--- config.mk ---
export PLATFORM = asap7
export DESIGN_NAME = bcd_conv_scheduler
export DESIGN_NICKNAME = d
export VERILOG_FILES = /design/src/rtl/bcd_conv_scheduler_pkg.sv /design/src/rtl/bcd_conv_scheduler_dabble.sv /design/src/rtl/bcd_conv_scheduler.sv
export SDC_FILE = /design/constraint.sdc
export NUM_CORES = 1
export LEC_CHECK = 0
export BUFFER_PORTS_ARGS = -buffer_cell BUFx2_ASAP7_75t_R
export CAP_MARGIN = 0
export CORE_MARGIN = 1
export CORE_UTILIZATION = 33
export CORNER = BC
export CTS_BUF_LIST = BUFx2_ASAP7_75t_R
export CTS_CLUSTER_DIAMETER = 20
export CTS_CLUSTER_SIZE = 14
export DETAILED_ROUTE_END_ITERATION = 10
export GPL_TIMING_DRIVEN = 1
export SLEW_MARGIN = 5
export SYNTH_ARGS = -nofsm -noshare
export SYNTH_HDL_FRONTEND = slang
export SYNTH_SLANG_ARGS = --single-unit
--- constraint.sdc ---
# times in ps, capacitances in fF
create_clock -name clk -period 175 [get_ports clk]
set_input_delay 8.75 -clock clk [delete_from_list [all_inputs] [get_ports clk]]
set_output_delay 8.75 -clock clk [all_outputs]
set_load 2 [all_outputs]
--- src/rtl/bcd_conv_scheduler_pkg.sv ---
// Shared constants, FSM state type and digit-correction constants for the
// round-robin binary-to-BCD conversion scheduler.
package bcd_conv_scheduler_pkg;

    localparam int N_REQ    = 4;
    localparam int BIN_W    = 8;
    localparam int BCD_W    = 12;
    localparam int DIGIT_W  = 4;
    localparam int N_DIGITS = BCD_W / DIGIT_W;

    localparam logic [DIGIT_W-1:0] DIGIT_THRESH = 4'd4;
    localparam logic [DIGIT_W-1:0] DIGIT_ADD    = 4'd3;

    typedef enum logic [1:0] {
        IDLE,
        SHIFT,
        DONE
    } state_t;

endpackage

--- src/rtl/bcd_conv_scheduler_dabble.sv ---
// One combinational double-dabble iteration: correct every BCD digit above
// the threshold, then shift {digits, operand} left by one bit.
module bcd_dabble_step #(
    parameter int W = bcd_conv_scheduler_pkg::BIN_W
) (
    input  logic [bcd_conv_scheduler_pkg::BCD_W-1:0] digits,
    input  logic [W-1:0]                             operand,
    output logic [bcd_conv_scheduler_pkg::BCD_W-1:0] shifted_digits,
    output logic [W-1:0]                             shifted_operand
);
    import bcd_conv_scheduler_pkg::*;

    logic [BCD_W-1:0] corrected;

    // NOTE: default assignment first so no path through the loop leaves corrected unassigned (no latch).
    always_comb begin
        corrected = digits;
        for (int d = 0; d < N_DIGITS; d++) begin
            if (digits[d*DIGIT_W +: DIGIT_W] > DIGIT_THRESH) begin
                corrected[d*DIGIT_W +: DIGIT_W] = digits[d*DIGIT_W +: DIGIT_W] + DIGIT_ADD;
            end
        end
    end

    assign {shifted_digits, shifted_operand} = {corrected, operand} << 1;

endmodule

--- src/rtl/bcd_conv_scheduler.sv ---
// Round-robin arbiter feeding a single sequential binary-to-BCD converter;
// one conversion in flight, result held until the consumer accepts it.
module bcd_conv_scheduler #(
    parameter int N_REQ = bcd_conv_scheduler_pkg::N_REQ,
    parameter int BIN_W = bcd_conv_scheduler_pkg::BIN_W
) (
    input  logic                                     clk,
    input  logic                                     rst_n,
    input  logic [N_REQ-1:0]                         req_valid,
    input  logic [N_REQ*BIN_W-1:0]                   req_data,
    output logic [N_REQ-1:0]                         req_ready,
    output logic                                     res_valid,
    output logic [bcd_conv_scheduler_pkg::BCD_W-1:0] res_bcd,
    output logic [$clog2(N_REQ)-1:0]                 res_id,
    input  logic                                     res_ready,
    output logic                                     busy
);
    import bcd_conv_scheduler_pkg::*;

    localparam int ID_W  = $clog2(N_REQ);
    localparam int CNT_W = $clog2(BIN_W);

    state_t           state;
    state_t           state_nxt;
    logic [ID_W-1:0]  rr_ptr;
    logic [ID_W-1:0]  id_q;
    logic [ID_W-1:0]  gnt_idx;
    logic             gnt_found;
    logic [CNT_W-1:0] step_cnt;
    logic [BCD_W-1:0] digits;
    logic [BCD_W-1:0] digits_stepped;
    logic [BIN_W-1:0] operand;
    logic [BIN_W-1:0] operand_stepped;
    logic             accept;
    logic             last_step;

    bcd_dabble_step #(.W(BIN_W)) u_step (
        .digits          (digits),
        .operand         (operand),
        .shifted_digits  (digits_stepped),
        .shifted_operand (operand_stepped)
    );

    // First asserted request at or after rr_ptr, wrapping around.
    always_comb begin
        gnt_found = 1'b0;
        gnt_idx   = '0;
        for (int i = 0; i < N_REQ; i++) begin
            if (!gnt_found && req_valid[(int'(rr_ptr) + i) % N_REQ]) begin
                gnt_found = 1'b1;
                gnt_idx   = ID_W'((int'(rr_ptr) + i) % N_REQ);
            end
        end
    end

    assign accept    = (state == IDLE) && |(req_valid & req_ready);
    assign last_step = (step_cnt == CNT_W'(BIN_W - 1));

    // NOTE: sequential state uses non-blocking assignments so every flop samples pre-edge values.
    always_ff @(posedge clk or negedge rst_n) begin
        if (!rst_n) begin
            state <= IDLE;
        end else begin
            state <= state_nxt;
        end
    end

    always_comb begin
        state_nxt = state;
        unique case (state)
            IDLE:    if (accept)    state_nxt = SHIFT;
            SHIFT:   if (last_step) state_nxt = DONE;
            DONE:    if (res_ready) state_nxt = IDLE;
            default:                state_nxt = IDLE;
        endcase
    end

    // NOTE: req_ready is gated by rst_n so no grant is visible while reset is held.
    always_comb begin
        req_ready = '0;
        if (state == IDLE && rst_n && gnt_found) begin
            req_ready[gnt_idx] = 1'b1;
        end
        res_valid = (state == DONE);
        res_bcd   = (state == DONE) ? digits : '0;
        res_id    = id_q;
        busy      = (state != IDLE);
    end

    // NOTE: datapath is reset too, so an aborted conversion leaves no stale digits or owner id.
    always_ff @(posedge clk or negedge rst_n) begin
        if (!rst_n) begin
            rr_ptr   <= '0;
            id_q     <= '0;
            step_cnt <= '0;
            digits   <= '0;
            operand  <= '0;
        end else if (accept) begin
            operand  <= req_data[gnt_idx*BIN_W +: BIN_W];
            digits   <= '0;
            step_cnt <= '0;
            id_q     <= gnt_idx;
            rr_ptr   <= (gnt_idx == ID_W'(N_REQ - 1)) ? '0 : gnt_idx + 1'b1;
        end else if (state == SHIFT) begin
            digits   <= digits_stepped;
            operand  <= operand_stepped;
            step_cnt <= step_cnt + 1'b1;
        end
    end

endmodule
# After elaboration in Yosys (flattened, before gate mapping)
# Index checks and enable logic that the tools add are counted.
[op_classes]
order_cmp = 9
add_sub_neg = 8
n_reduce_logical = 18
mul = 0
bitwise = 4
shift = 1
eq_ne = 7
div_mod_pow = 0
mux = 37
[ops]
columns = ["operator", "n"]
rows = [
  ["$mux W12", 3],
  ["$shiftx A32 B6 Y8", 1],
  ["$mux W2", 8],
  ["$mux W8", 2],
  ["$gt A4 B3 Y1 const B", 3],
  ["$lt A3 B4 Y1 const B", 3],
  ["$mux W1", 12],
  ["$mux W4", 3],
  ["$mux W3", 3],
  ["$add A4 B2 Y4 const B", 2],
  ["$bmux W1 S2", 4],
  ["$logic_and A1 B1 Y1", 7],
  ["$lt A2 B3 Y1 const B", 2],
  ["$pmux W2 S3", 1],
  ["$reduce_or A2 Y1", 3],
  ["$add A2 B1 Y2 const B", 2],
  ["$add A2 B2 Y2 const B", 2],
  ["$and A4 B4 Y4", 1],
  ["$eq A2 B2 Y1 const B", 2],
  ["$ne A2 B2 Y1 const B", 2],
  ["$reduce_bool A2 Y1", 2],
  ["$reduce_or A4 Y1", 1],
  ["$add A3 B1 Y3 const B", 1],
  ["$add A3 B2 Y3 const B", 1],
  ["other kinds (9)", 13],
]
[word_totals]
out_inout_bits = 20
mem_bits_rw = 0
elab_cells = 90
n_memories = 0
latchBits = 0
rom_bits = 0
regBits = 29
in_bits = 39

# Depth between registers and ports, before layout
# Gate-level depths: netlist of run 1.
[depth]
ltp_word = 24
mapped_depth = 8
ltp_nobuf = 5

# Modules after synthesis
# From an unflattened synthesis of run 1, not the netlist that was laid out.
[unflattened]
cells_unflattened = 257
area_unflattened_um2 = 32.965
[by_module_without_submodules]
columns = ["mod", "seq_area_each_um2", "cells_each", "n_inst", "area_per_inst_um2"]
rows = [
  ["bcd_conv_scheduler", 10.993, 212, 1, 28.839],
  ["bcd_dabble_step", 0.000, 45, 1, 4.126],
]

# Worst setup path before layout of run 1
# No wires, ideal clock.
[synth_timing]
path_kind = "register -> register"
startpoint = "register state[1]"
endpoint = "register operand[3]"
arrival_ps = 184.6
path_stages_with_launch = 8
path_buffers = 3
period_less_slack_ps = 190.6
setup_time_ps = 6.0
path_slack_ps = -15.6
required_ps = 169.0
cell_sequence = "DFFASRHQNx1 BUFx2 AND4x2 BUFx6f NOR2x1 BUFx2 AO32x1 OR4x1"
[synth_via]
elab_chain_len = 8
elab_cells_between_ends = 10
cone_classes = "eq/ne: 1; mux: 2; bitwise: 1; reduce/logical: 6"
[synth_lines]
columns = ["item", "line", "source"]
rows = [
  ["start, declared", "bcd_conv_scheduler.sv:23", "state_t state;"],
  ["start signal, assigned", "bcd_conv_scheduler.sv:64", "state <= state_nxt;"],
  ["$logic_not A2 Y1", "bcd_conv_scheduler.sv:56, bcd_conv_scheduler.sv:81", ""],
  ["$logic_and A1 B1 Y1 (2 in series)", "bcd_conv_scheduler.sv:81", "if (state == IDLE && rst_n && gnt_found) begin"],
  ["$mux W4", "bcd_conv_scheduler.sv:81", ""],
  ["$and A4 B4 Y4", "bcd_conv_scheduler.sv:56", "assign accept = (state == IDLE) && |(req_valid & req_ready);"],
  ["$reduce_or A4 Y1", "bcd_conv_scheduler.sv:56", ""],
  ["$logic_and A1 B1 Y1", "bcd_conv_scheduler.sv:56", ""],
  ["$mux W8 or $reduce_bool A2 Y1 (tied branches)", "-", ""],
  ["end signal, assigned", "bcd_conv_scheduler.sv:99", "operand <= req_data[gnt_idx*BIN_W +: BIN_W];"],
  ["end signal, assigned", "bcd_conv_scheduler.sv:106", "operand <= operand_stepped;"],
  ["end, declared", "bcd_conv_scheduler.sv:32", "logic [BIN_W-1:0] operand;"],
]
# Several ways; a longest one is shown, not always the timed one.
# A chain may end at the register's enable or synchronous reset.

# Worst setup path after layout of run 1
[layout_timing]
startpoint = "register rr_ptr[1]"
endpoint = "output req_ready[0]"
[layout_via]
elab_chain_len = 17
elab_cells_between_ends = 35
cone_classes = "add/sub: 3; order compare: 2; mux: 22; reduce/logical: 8"
[layout_lines]
columns = ["item", "line", "source"]
rows = [
  ["start, declared", "bcd_conv_scheduler.sv:25", "logic [ID_W-1:0] rr_ptr;"],
  ["start signal, assigned", "bcd_conv_scheduler.sv:103", "rr_ptr <= (gnt_idx == ID_W'(N_REQ - 1)) ? '0 : gnt_idx + 1'b1;"],
  ["$add A2 B1 Y2 or $bmux W1 S2 (tied branches)", "bcd_conv_scheduler.sv:49, bcd_conv_scheduler.sv:51", ""],
  ["$bmux W1 S2 or $mux W1 (tied branches)", "bcd_conv_scheduler.sv:49", "if (!gnt_found && req_valid[(int'(rr_ptr) + i) % N_REQ]) begin"],
  ["$mux W1 (implied by the code)", "bcd_conv_scheduler.sv:49", ""],
  ["$mux W1 (implied by the code) or $logic_not A1 Y1 (tied branches)", "bcd_conv_scheduler.sv:49", ""],
  ["$logic_and A1 B1 Y1", "bcd_conv_scheduler.sv:49", ""],
  ["$mux W1", "bcd_conv_scheduler.sv:49", ""],
  ["$logic_not A1 Y1", "bcd_conv_scheduler.sv:49", ""],
  ["$logic_and A1 B1 Y1", "bcd_conv_scheduler.sv:49", ""],
  ["$mux W1", "bcd_conv_scheduler.sv:49", ""],
  ["$logic_not A1 Y1", "bcd_conv_scheduler.sv:49", ""],
  ["$logic_and A1 B1 Y1", "bcd_conv_scheduler.sv:49", ""],
  ["$mux W2", "bcd_conv_scheduler.sv:49", ""],
  ["$lt A2 B3 Y1 (implied by the code) or $ge A2 B1 Y1 (tied branches)", "bcd_conv_scheduler.sv:82", "req_ready[gnt_idx] = 1'b1;"],
  ["$logic_and A1 B1 Y1 (implied by the code)", "bcd_conv_scheduler.sv:82", ""],
  ["$mux W1 (implied by the code)", "bcd_conv_scheduler.sv:82", ""],
  ["$demux W1 S2", "bcd_conv_scheduler.sv:82", ""],
  ["$mux W4 (*)", "bcd_conv_scheduler.sv:81", ""],
  ["end, declared", "bcd_conv_scheduler.sv:11", "output logic [N_REQ-1:0] req_ready,"],
]
# Mark *: on every way between the ends. The rest lies on a longest branch, timed or not. The select of a mux whose other input is x is not followed.

==> results of run 1 <==
==> cells in the mapped netlist, drive strengths merged (3+ instances only) <==
cell / count
OA21: 9
OAI21: 8
AO22: 3
OR3: 9
DFFASRHQN: 29
AO221: 5
OAI22: 5
AO32: 14
AO21: 18
INV: 30
OR2: 3
AND3: 19
NAND2: 9
BUF: 18
NOR2: 8
OR4: 6
OA211: 21
AND2: 9
==> power by group through the flow <==
stage / combinational [uW] / sequential [uW] / clock (uW)
after floorplan: 870 / 492 / 0
after global placement: 1030 / 530 / 0
after detailed placement: 1030 / 532 / 0
after CTS: 1130 / 523 / 145
after global routing: 1210 / 531 / 152
final: 1160 / 523 / 142
==> tightest hold or removal path, stage by stage <==
cell and delay (ps):
BUFx2 10, BUFx2 13, BUFx3 32
==> registers in the layout, indices dropped and copies added, names as in the netlist <==
register	flops
digits	12
operand	8
step_cnt	3
res_id	2
rr_ptr	2
state	2
==> final cells by class <==
cell class,instances,share of cell area
multi-input cells,155,0.390
flip-flops and latches,29,0.260
repair buffers,115,0.225
well taps,70,0.0484
inverters,30,0.0321
tie cells,29,0.0301
clock buffers,6,0.0104
clock inverters,2,0.00311
==> kinds of logic (layout without fill, tap and decap cells) <==
logic type	after synthesis	in the layout	share of synthesized area
other	1	29	0.00145
XOR/XNOR	1	1	0.00530
buffers and inverters	48	153	0.0945
AND/OR/NAND/NOR	65	65	0.192
flip-flops	29	29	0.364
AO/OA/AOI/OAI	89	89	0.343
==> timing repair <==
action | in CTS | in global routing
setup buffers | 16 | 3
setup endpoints to repair | 28 | 29
pin swaps | 16 | 7
endpoints found under the hold margin | 34 | 0
hold buffers | 11 | 0
cloned | 1 | 2
gates resized for setup | 10 | 10
==> layer usage <==
layer  vias up  global-route usage  wire length [um]
M7           -                   0                 0
M3         157               0.145               386
M1        1090                   -                 -
M4          28              0.0262                73
M6           0                   0                 0
M2        1542               0.146               287
M5           0              0.0185                21
==> how the worst max path moves through the flow <==
stage	end	slack (ps)	cells past startpoint
after detailed placement	operand[2]$_DFFE_PN0P_	-16	6
after global placement	operand[2]$_DFFE_PN0P_	-15	5
after floorplan	operand[1]$_DFFE_PN0P_	-7	7
after CTS	req_ready[2]	-36	6
final	req_ready[0]	-34	6
after global routing	req_ready[3]	-40	6
==> per-stage QoR <==
stage | TNS (ps) | setup WS [ps] | total power, uW | instance area (sq um)
floorplan | -39.5 | -6.79 | 1360 | 31.6
global placement | -133 | -15.0 | 1560 | 38.8
detailed placement | -144 | -15.9 | 1570 | 38.8
CTS | -300 | -36.4 | 1800 | 41.8
global route | -349 | -39.6 | 1890 | 42.2
finish | -293 | -34.0 | 1820 | 42.2
==> impl_metrics.csv, run 1 <==
group,metric,value,unit
die,die_h,11.6,um
finish,antennaDiodeCount,0,
timing,drv_slew,0,
job,max_cap_viol_count,0,
power,p_per_area,43200,nW/um^2
synth,synth_area_leader_cell,"DFFASRHQNx1",
timing,layout_setup_ws,-34.0,ps
power,p_leak,0.0224,uW
synth,synth_area_leaders,"DFFASRHQNx1 36%, OA211x2 8.1%, AND3x1 5.5%, AO32x1 5.4%, AO21x1 5.2%",
timing,hold_viol,0,
finish,syn2layout_area_growth,39.6,%
outcome,status,"finished with violations",
timing,rsz0062_at_grt,"true",
critical_path,crit_chain,"BUFx3, AND3x1, AO221x1, OA31x2, AND2x2, BUFx3",
critical_path,worst-endpoint-required,166,ps
power,combPwrFrac,0.636,
clock_tree,clock_path_buffers,2,
timing,slew_headroom,0.784,
detailed_routing,vias,2817,
power,sw_frac_of_total,0.417,
critical_path,crit_start,"rr_ptr[1]$_DFFE_PN0P_",
synth,yosysSeqAreaShare,0.364,
critical_path,critPathSlowestCell,"DFFASRHQNx1",
critical_path,path_buf_inv,2,
detailed_routing,first_pass_iters,4,
die,start_util,0.337,
global_routing,grt_start_max_net_pins,30,
critical_path,critPathTopFamily,"flip-flops",
synth,yosys_most_used_dff,"DFFASRHQNx1",
power,clockPowerShare,0.078,
critical_path,cp_max_fo,6,
detailed_routing,drc,0,
clock_tree,clkTransAtPathRegs,22,ps
detailed_routing,finalWirelength,769,um
power,p_sw,760,uW
synth,ys_ff_latch,29,
clock_tree,root_buffer,"BUFx2",
die,core_area,89.8,sq um
synth,async_flop_share,1.00,
finish,layout.area.seq,11.0,sq um
place,place_inst,398,
critical_path,critPathCaptureType,"output pin",
finish,nNetsFinal,404,
global_routing,grt_pass1_vias,2637,
global_routing,grt_use_total,0.0690,
finish,drive_gt1_frac,0.475,
die,rows,35,
synth,synth_cells,233,
synth,synthDistinctLibCells,28,
finish,final_core_util,0.470,
die,die_w,11.6,um
global_routing,grt_pass1_wl,1210,um
finish,layout_commonest_cell,"BUFx2",
critical_path,reg2reg_depth,7,
place,gp_congestion,0.543,
clock_tree,htreeDepth,2,
finish,multi_input_area,16.5,sq um
timing,min_period,209,ps
critical_path,cp_common_cell,"BUFx3",
power,vdd_drop_max,8.70,mV
critical_path,worstSetupPathType,"flip-flop to output pin",
global_routing,grt_overflow_total,0,
synth,postSynthAreaPerCell,0.130,sq um
worst_hold_path,hp-class,"input port to async pin",
synth,netlist.area_leader.share,0.364,
critical_path,worstReg2RegStart,"rr_ptr[1]$_DFFE_PN0P_",
critical_path,reg2reg_to,"operand[2]$_DFFE_PN0P_",
clock_tree,cts_buffers,5,
clock_tree,worstSkewPairLatency,37,ps
power,internal_power,1060,uW
synth,yosys_warnings,1,
power,p_seq_frac,0.287,
critical_path,timing.reg2reg.setup_slack,-25,ps
critical_path,critical_path_arrival,200,ps
finish,n_fill_cell,519,
place,dp_hpwl,560,um
critical_path,setup.worst_path.start_class,"flip-flop",
finish,final_cells,436,
timing,fin_skew,2.95,ps
timing,finalCritPeriodShare,1.19,
timing,tightestPinTransition,69.0,ps
detailed_routing,vias_per_cell,6.46,
die,fp.dieArea,134,sq um
timing,fmax,4790,MHz
finish,final_cell_mix,"72 x BUFx2, 42 x BUFx3, 29 x DFFASRHQNx1, 29 x TIEHIx1, 27 x INVx1",
detailed_routing,postRouteAntennaNets,0,
place,io_buffer_count,58,
critical_path,slowest_delay,52,ps
clock_tree,cts_tree,"done",
detailed_routing,drtIter0Drc,45,
timing,hold_slack,1.23,ps
detailed_routing,post_drt_wl_per_cell,1.76,um
clock_tree,cts_sinks,29,
die,ios,59,
timing,finalSetupViolations,14,
outcome,violations,"setup timing",
synth,synth_area,30.2,sq um
Note: power is estimated with default switching activity, not from simulation.
==> run 2: changes to the inputs <==
--- a/config.mk
+++ b/config.mk
@@ -15,7 +15,10 @@
 export CTS_CLUSTER_SIZE = 14
 export DETAILED_ROUTE_END_ITERATION = 10
 export GPL_TIMING_DRIVEN = 1
+export SKIP_CTS_REPAIR_TIMING = 1
 export SLEW_MARGIN = 5
 export SYNTH_ARGS = -nofsm -noshare
 export SYNTH_HDL_FRONTEND = slang
+export SYNTH_HIERARCHICAL = 1
+export SYNTH_MINIMUM_KEEP_SIZE = 0
 export SYNTH_SLANG_ARGS = --single-unit
==> impl_metrics.csv, run 2 <==
group,metric,value,unit
synth,yosys_most_used_dff,"DFFASRHQNx1",
die,die_w,12.0,um
die,start_util,0.341,
critical_path,slowest_delay,53,ps
synth,netlist.area_leader.share,0.333,
synth,synth_area_leaders,"DFFASRHQNx1 33%, AND3x1 8.0%, OA221x2 5.7%, OR3x1 5.3%, BUFx2 5.1%",
timing,layout_setup_ws,-42.4,ps
critical_path,crit_chain,"BUFx3, OR4x1, NAND3x1, BUFx6f, AND3x1, BUFx3",
finish,drive_gt1_frac,0.470,
timing,rsz0062_at_grt,"true",
timing,hold_viol,2,
synth,synth_most_common_cell,"INVx1",
finish,nNetsFinal,406,
detailed_routing,vias_per_cell,6.51,
timing,drv_slew,0,
detailed_routing,wl_m3,388,um
power,clockPowerShare,0.072,
finish,final_cells,440,
power,combPwrFrac,0.692,
detailed_routing,postRouteAntennaNets,0,
finish,largest_reg_flops,12,
place,io_buffer_count,58,
clock_tree,clkTransAtPathRegs,23,ps
die,rows,36,
synth,synthDistinctLibCells,32,
timing,finalCritPeriodShare,1.24,
detailed_routing,wl_m2,306,um
power,p_leak,0.0240,uW
detailed_routing,post_drt_wl_per_cell,1.82,um
detailed_routing,vias,2865,
finish,multi_input_area,18.3,sq um
synth,synth_cells,257,
worst_hold_path,hp-class,"input port to async pin",
global_routing,grt_pass1_wl,1240,um
power,p_seq_frac,0.236,
clock_tree,cts_sinks,29,
critical_path,critical_path_arrival,209,ps
detailed_routing,drc,0,
timing,fin_skew,2.91,ps
critical_path,worstReg2RegStart,"rr_ptr[1]$_DFFE_PN0P_",
synth,synth_area_leader_cell,"DFFASRHQNx1",
finish,largestRegisters,"digits: 12 flops, operand: 8 flops, step_cnt: 3 flops",
clock_tree,clock_path_buffers,2,
detailed_routing,finalWirelength,802,um
clock_tree,cts_tree,"done",
synth,yosys_warnings,33,
clock_tree,root_buffer,"BUFx2",
synth,async_flop_share,1.00,
finish,layout.area.seq,11.0,sq um
die,fp.dieArea,144,sq um
place,gp_congestion,0.520,
timing,min_period,217,ps
job,max_cap_viol_count,0,
finish,syn2layout_area_growth,32.5,%
power,internal_power,1150,uW
timing,finalSetupViolations,14,
detailed_routing,drtIter0Drc,81,
outcome,violations,"hold timing, setup timing",
critical_path,setup.worst_path.start_class,"flip-flop",
timing,tightestPinTransition,77.9,ps
critical_path,cp_max_fo,5,
finish,n_fill_cell,556,
finish,final_cell_mix,"60 x BUFx2, 39 x BUFx3, 32 x INVx1",
finish,top_register,"digits",
die,die_h,12.0,um
place,pre_cts_slack,-16.9,ps
clock_tree,htreeDepth,2,
timing,hold_slack,-1.86,ps
critical_path,worst-endpoint-required,166,ps
synth,synth_area,33.0,sq um
global_routing,grt_pass1_vias,2629,
timing,finalSetupTns,-416,ps
critical_path,worstSetupPathType,"flip-flop to output pin",
synth,yosysSeqAreaShare,0.333,
power,sw_frac_of_total,0.411,
power,vdd_drop_max,8.33,mV
finish,antennaDiodeCount,0,
critical_path,critPathSlowestCell,"DFFASRHQNx1",
power,p_per_area,44700,nW/um^2
timing,fmax,4600,MHz
detailed_routing,dr_wl_m4,88,um
outcome,status,"finished with violations",
critical_path,critPathCaptureType,"output pin",
clock_tree,cts_buffers,5,
place,dp_hpwl,570,um
critical_path,crit_start,"rr_ptr[1]$_DFFE_PN0P_",
place,place_inst,408,
die,core_area,96.6,sq um
detailed_routing,first_pass_iters,6,
finish,layout_commonest_cell,"BUFx2",
synth,postSynthAreaPerCell,0.128,sq um
timing,slew_headroom,0.757,
detailed_routing,top_layer_used,"M5",
clock_tree,worstSkewPairLatency,37,ps
global_routing,grt_use_total,0.0643,
global_routing,grt_overflow_total,0,
synth,synth_common_cells,"34 x INVx1, 30 x AND3x1, 29 x DFFASRHQNx1",
die,ios,59,
power,p_sw,801,uW
synth,ys_ff_latch,29,
global_routing,grt_start_max_net_pins,31,
critical_path,cp_common_cell,"BUFx3",
==> run 2: area by class of cell <==
| cell class | instances | area share |
|---|---|---|
| Clock buffer | 5 | 0.00835 |
| Clock inverter | 3 | 0.00401 |
| Inverter | 37 | 0.0391 |
| Multi-Input combinational cell | 161 | 0.419 |
| Sequential cell | 29 | 0.252 |
| Tap cell | 72 | 0.0481 |
| Tie cell | 30 | 0.0301 |
| Timing Repair Buffer | 103 | 0.200 |
==> run 2: power groups by stage <==
stage / sequential [uW] / clock [uW] / combinational, uW
6_report: 461 / 141 / 1350
5_1_grt: 467 / 151 / 1400
4_1_cts: 461 / 142 / 1270
3_5_place_dp: 469 / 0 / 1270
3_3_place_gp: 468 / 0 / 1260
2_1_floorplan: 466 / 0 / 1110
==> run 2: worst paths after layout <==
| check | end | slack [ps] | cells past startpoint |
|---|---|---|---|
| setup / recovery | req_ready[1] | -42 | 6 |
| hold / removal | digits[4]$_DFFE_PN0P_ | -2 | 3 |
| setup reg to reg | operand[6]$_DFFE_PN0P_ | -32 | 7 |
| hold reg to reg | digits[0]$_DFFE_PN0P_ | 48 | 2 |
| max in group asynchronous | operand[1]$_DFFE_PN0P_ | 153 | 3 |
| min in group clk | operand[5]$_DFFE_PN0P_ | 2 | 3 |
==> run 2: metal layers <==
metal / global-route usage / vias up
M2: 0.140 / 1516
M1: - / 1123
M3: 0.131 / 197
M6: 0 / 0
M5: 0.0143 / 0
M7: 0 / -
M4: 0.0282 / 29
==> run 2: critical path: cells and delay by family, from the launching register on <==
family,cells,cell delay (ps)
buffers and inverters,3,49
AND/OR/NAND/NOR,3,69
flip-flops,1,53
==> run 2: logic make-up after synthesis <==
logic type,synth area share
flip-flops,0.333
AO/OA/AOI/OAI,0.314
XOR/XNOR,0.0146
buffers and inverters,0.118
other,0.00265
AND/OR/NAND/NOR,0.217
==> run 2: through the flow <==
stage	utilization	cell area [sq um]	total power, uW
after floorplan	-	34.2	1570
after global placement	0.421	40.6	1730
after detailed placement	0.421	40.6	1730
after CTS	0.426	41.2	1870
after global routing	0.452	43.7	2020
final	0.452	43.7	1950
==> run 3: changes to the inputs <==
--- a/config.mk
+++ b/config.mk
@@ -5,6 +5,7 @@
 export SDC_FILE = /design/constraint.sdc
 export NUM_CORES = 1
 export LEC_CHECK = 0
+export ABC_CLOCK_PERIOD_IN_PS = 175
 export BUFFER_PORTS_ARGS = -buffer_cell BUFx2_ASAP7_75t_R
 export CAP_MARGIN = 0
 export CORE_MARGIN = 1
@@ -15,6 +16,7 @@
 export CTS_CLUSTER_SIZE = 14
 export DETAILED_ROUTE_END_ITERATION = 10
 export GPL_TIMING_DRIVEN = 1
+export HOLD_SLACK_MARGIN = 8.0
 export SKIP_CTS_REPAIR_TIMING = 1
 export SLEW_MARGIN = 5
 export SYNTH_ARGS = -nofsm -noshare
==> constraint.sdc (replaced) <==
# times in ps, capacitances in fF
create_clock -name clk -period 175 [get_ports clk]
set_input_delay 8.75 -clock clk [delete_from_list [all_inputs] [get_ports clk]]
set_output_delay 8.75 -clock clk [all_outputs]
set_load 10 [all_outputs]
==> impl_metrics.csv, run 3 (synthesized netlist as in run 2, its figures left out) <==
group,metric,value,unit
detailed_routing,postRouteAntennaNets,0,
worst_hold_path,whs_path_depth,5,
finish,top_register,"digits",
finish,largest_reg_flops,12,
critical_path,worstSetupPathType,"flip-flop to output pin",
die,start_util,0.341,
die,ios,59,
detailed_routing,drc,0,
place,place_inst,413,
clock_tree,clkTransAtPathRegs,21,ps
finish,nNetsFinal,428,
timing,layout_setup_ws,-41.2,ps
power,p_leak,0.0275,uW
detailed_routing,first_pass_iters,4,
timing,tightestPinTransition,76.7,ps
timing,fmax,4630,MHz
clock_tree,root_buffer,"BUFx2",
power,p_per_area,44400,nW/um^2
global_routing,grt_use_total,0.0650,
detailed_routing,vias_per_cell,6.40,
job,max_cap_viol_count,0,
die,die_h,12.0,um
finish,fin_area,46.8,sq um
place,dpl-instance-area,41.2,sq um
clock_tree,clock_path_buffers,2,
detailed_routing,post_drt_wl_per_cell,1.74,um
finish,final_cell_mix,"73 x BUFx2, 33 x INVx1, 33 x BUFx3",
global_routing,grt_start_max_net_pins,30,
timing,rsz0062_at_grt,"true",
die,fp.dieArea,144,sq um
clock_tree,cts_buffers,5,
critical_path,critPathCaptureType,"output pin",
critical_path,cp_max_fo,5,
critical_path,worstReg2RegStart,"rr_ptr[1]$_DFFE_PN0P_",
detailed_routing,drtIter0Drc,85,
timing,drv_slew,0,
detailed_routing,finalWirelength,803,um
critical_path,reg2reg_to,"operand[0]$_DFFE_PN0P_",
place,dp_hpwl,578,um
finish,drive_gt1_frac,0.506,
die,die_w,12.0,um
finish,n_fill_cell,529,
critical_path,reg2reg_depth,6,
place,pre_cts_slack,-17.1,ps
finish,final_cells,461,
place,gp_congestion,0.538,
timing,min_period,216,ps
detailed_routing,vias,2952,
global_routing,grt_pass1_wl,1270,um
power,vdd_drop_max,9.46,mV
finish,largestRegisters,"digits: 12 flops, operand: 8 flops, step_cnt: 3 flops",
timing,finalSetupViolations,13,
finish,antennaDiodeCount,0,
timing,slew_headroom,0.760,
place,io_buffer_count,58,
worst_hold_path,whs_endpoint,"state[1]$_DFFE_PN0P_",
global_routing,grt_pass1_vias,2625,
clock_tree,cts_tree,"done",
outcome,status,"finished with violations",
timing,fin_skew,2.33,ps
power,p_total,2080,uW
timing,finalCritPeriodShare,1.24,
die,rows,36,
critical_path,critical_path_arrival,207,ps
critical_path,timing.reg2reg.setup_slack,-23,ps
outcome,violations,"setup timing",
finish,layout_commonest_cell,"BUFx2",
finish,syn2layout_area_growth,41.9,%
clock_tree,worstSkewPairLatency,37,ps
worst_hold_path,hold_path.startpoint,"res_ready",
timing,hold_viol,0,
critical_path,worst-endpoint-required,166,ps
global_routing,grt_overflow_total,0,
die,core_area,96.6,sq um
critical_path,setup.worst_path.start_class,"flip-flop",
clock_tree,cts_sinks,29,
worst_hold_path,hp-class,"input port to flip-flop",
clock_tree,htreeDepth,2,
run 3: routing by layer:
metal,wire [um],vias up,global-route usage,share of wire
M6,0,0,0,0
M7,0,-,0,0
M5,26,0,0.0182,0.032
M4,80,21,0.0293,0.10
M1,-,1166,-,-
M2,322,1583,0.155,0.40
M3,375,182,0.117,0.47
run 3: worst max-delay path by stage:
stage,to,cells past startpoint,slack (ps),start
after floorplan,operand[0]$_DFFE_PN0P_,5,-28,rr_ptr[0]$_DFFE_PN0P_
after global placement,operand[1]$_DFFE_PN0P_,6,-15,rr_ptr[1]$_DFFE_PN0P_
after detailed placement,operand[1]$_DFFE_PN0P_,6,-17,rr_ptr[1]$_DFFE_PN0P_
after CTS,req_ready[0],6,-57,rr_ptr[0]$_DFFE_PN0P_
after global routing,req_ready[2],6,-51,rr_ptr[1]$_DFFE_PN0P_
final,req_ready[2],6,-41,rr_ptr[1]$_DFFE_PN0P_
run 3: worst max-delay path: stages (launching register included):
cell and delay (ps):
DFFASRHQNx1 55, INVx1 16, AOI221x1 21, OAI21x1 22, BUFx3 18, AND3x2 21
BUFx6f 16
run 3: per-stage QoR:
stage	setup TNS (ps)	util	hold WS, ps
after floorplan	-303	-	-8.15
after global placement	-166	0.427	15.9
after detailed placement	-185	0.427	15.9
after CTS	-612	0.432	-25.2
after global routing	-500	0.484	8.83
final	-351	0.484	10.3
run 3: layout make-up:
| class | instances | area [sq um] | area share |
|---|---|---|---|
| Multi-Input combinational cell | 161 | 18.5 | 0.396 |
| Timing Repair Buffer | 125 | 11.6 | 0.249 |
| Sequential cell | 29 | 11.0 | 0.235 |
| Tap cell | 72 | 2.10 | 0.0449 |
| Inverter | 37 | 1.69 | 0.0361 |
| Tie cell | 30 | 1.31 | 0.0280 |
| Clock buffer | 6 | 0.437 | 0.00935 |
| Clock inverter | 1 | 0.0583 | 0.00125 |
run 3: power breakdown:
part	switching, uW	internal [uW]
registers	52.3	405
clock network	87.4	47.6
logic	730	753
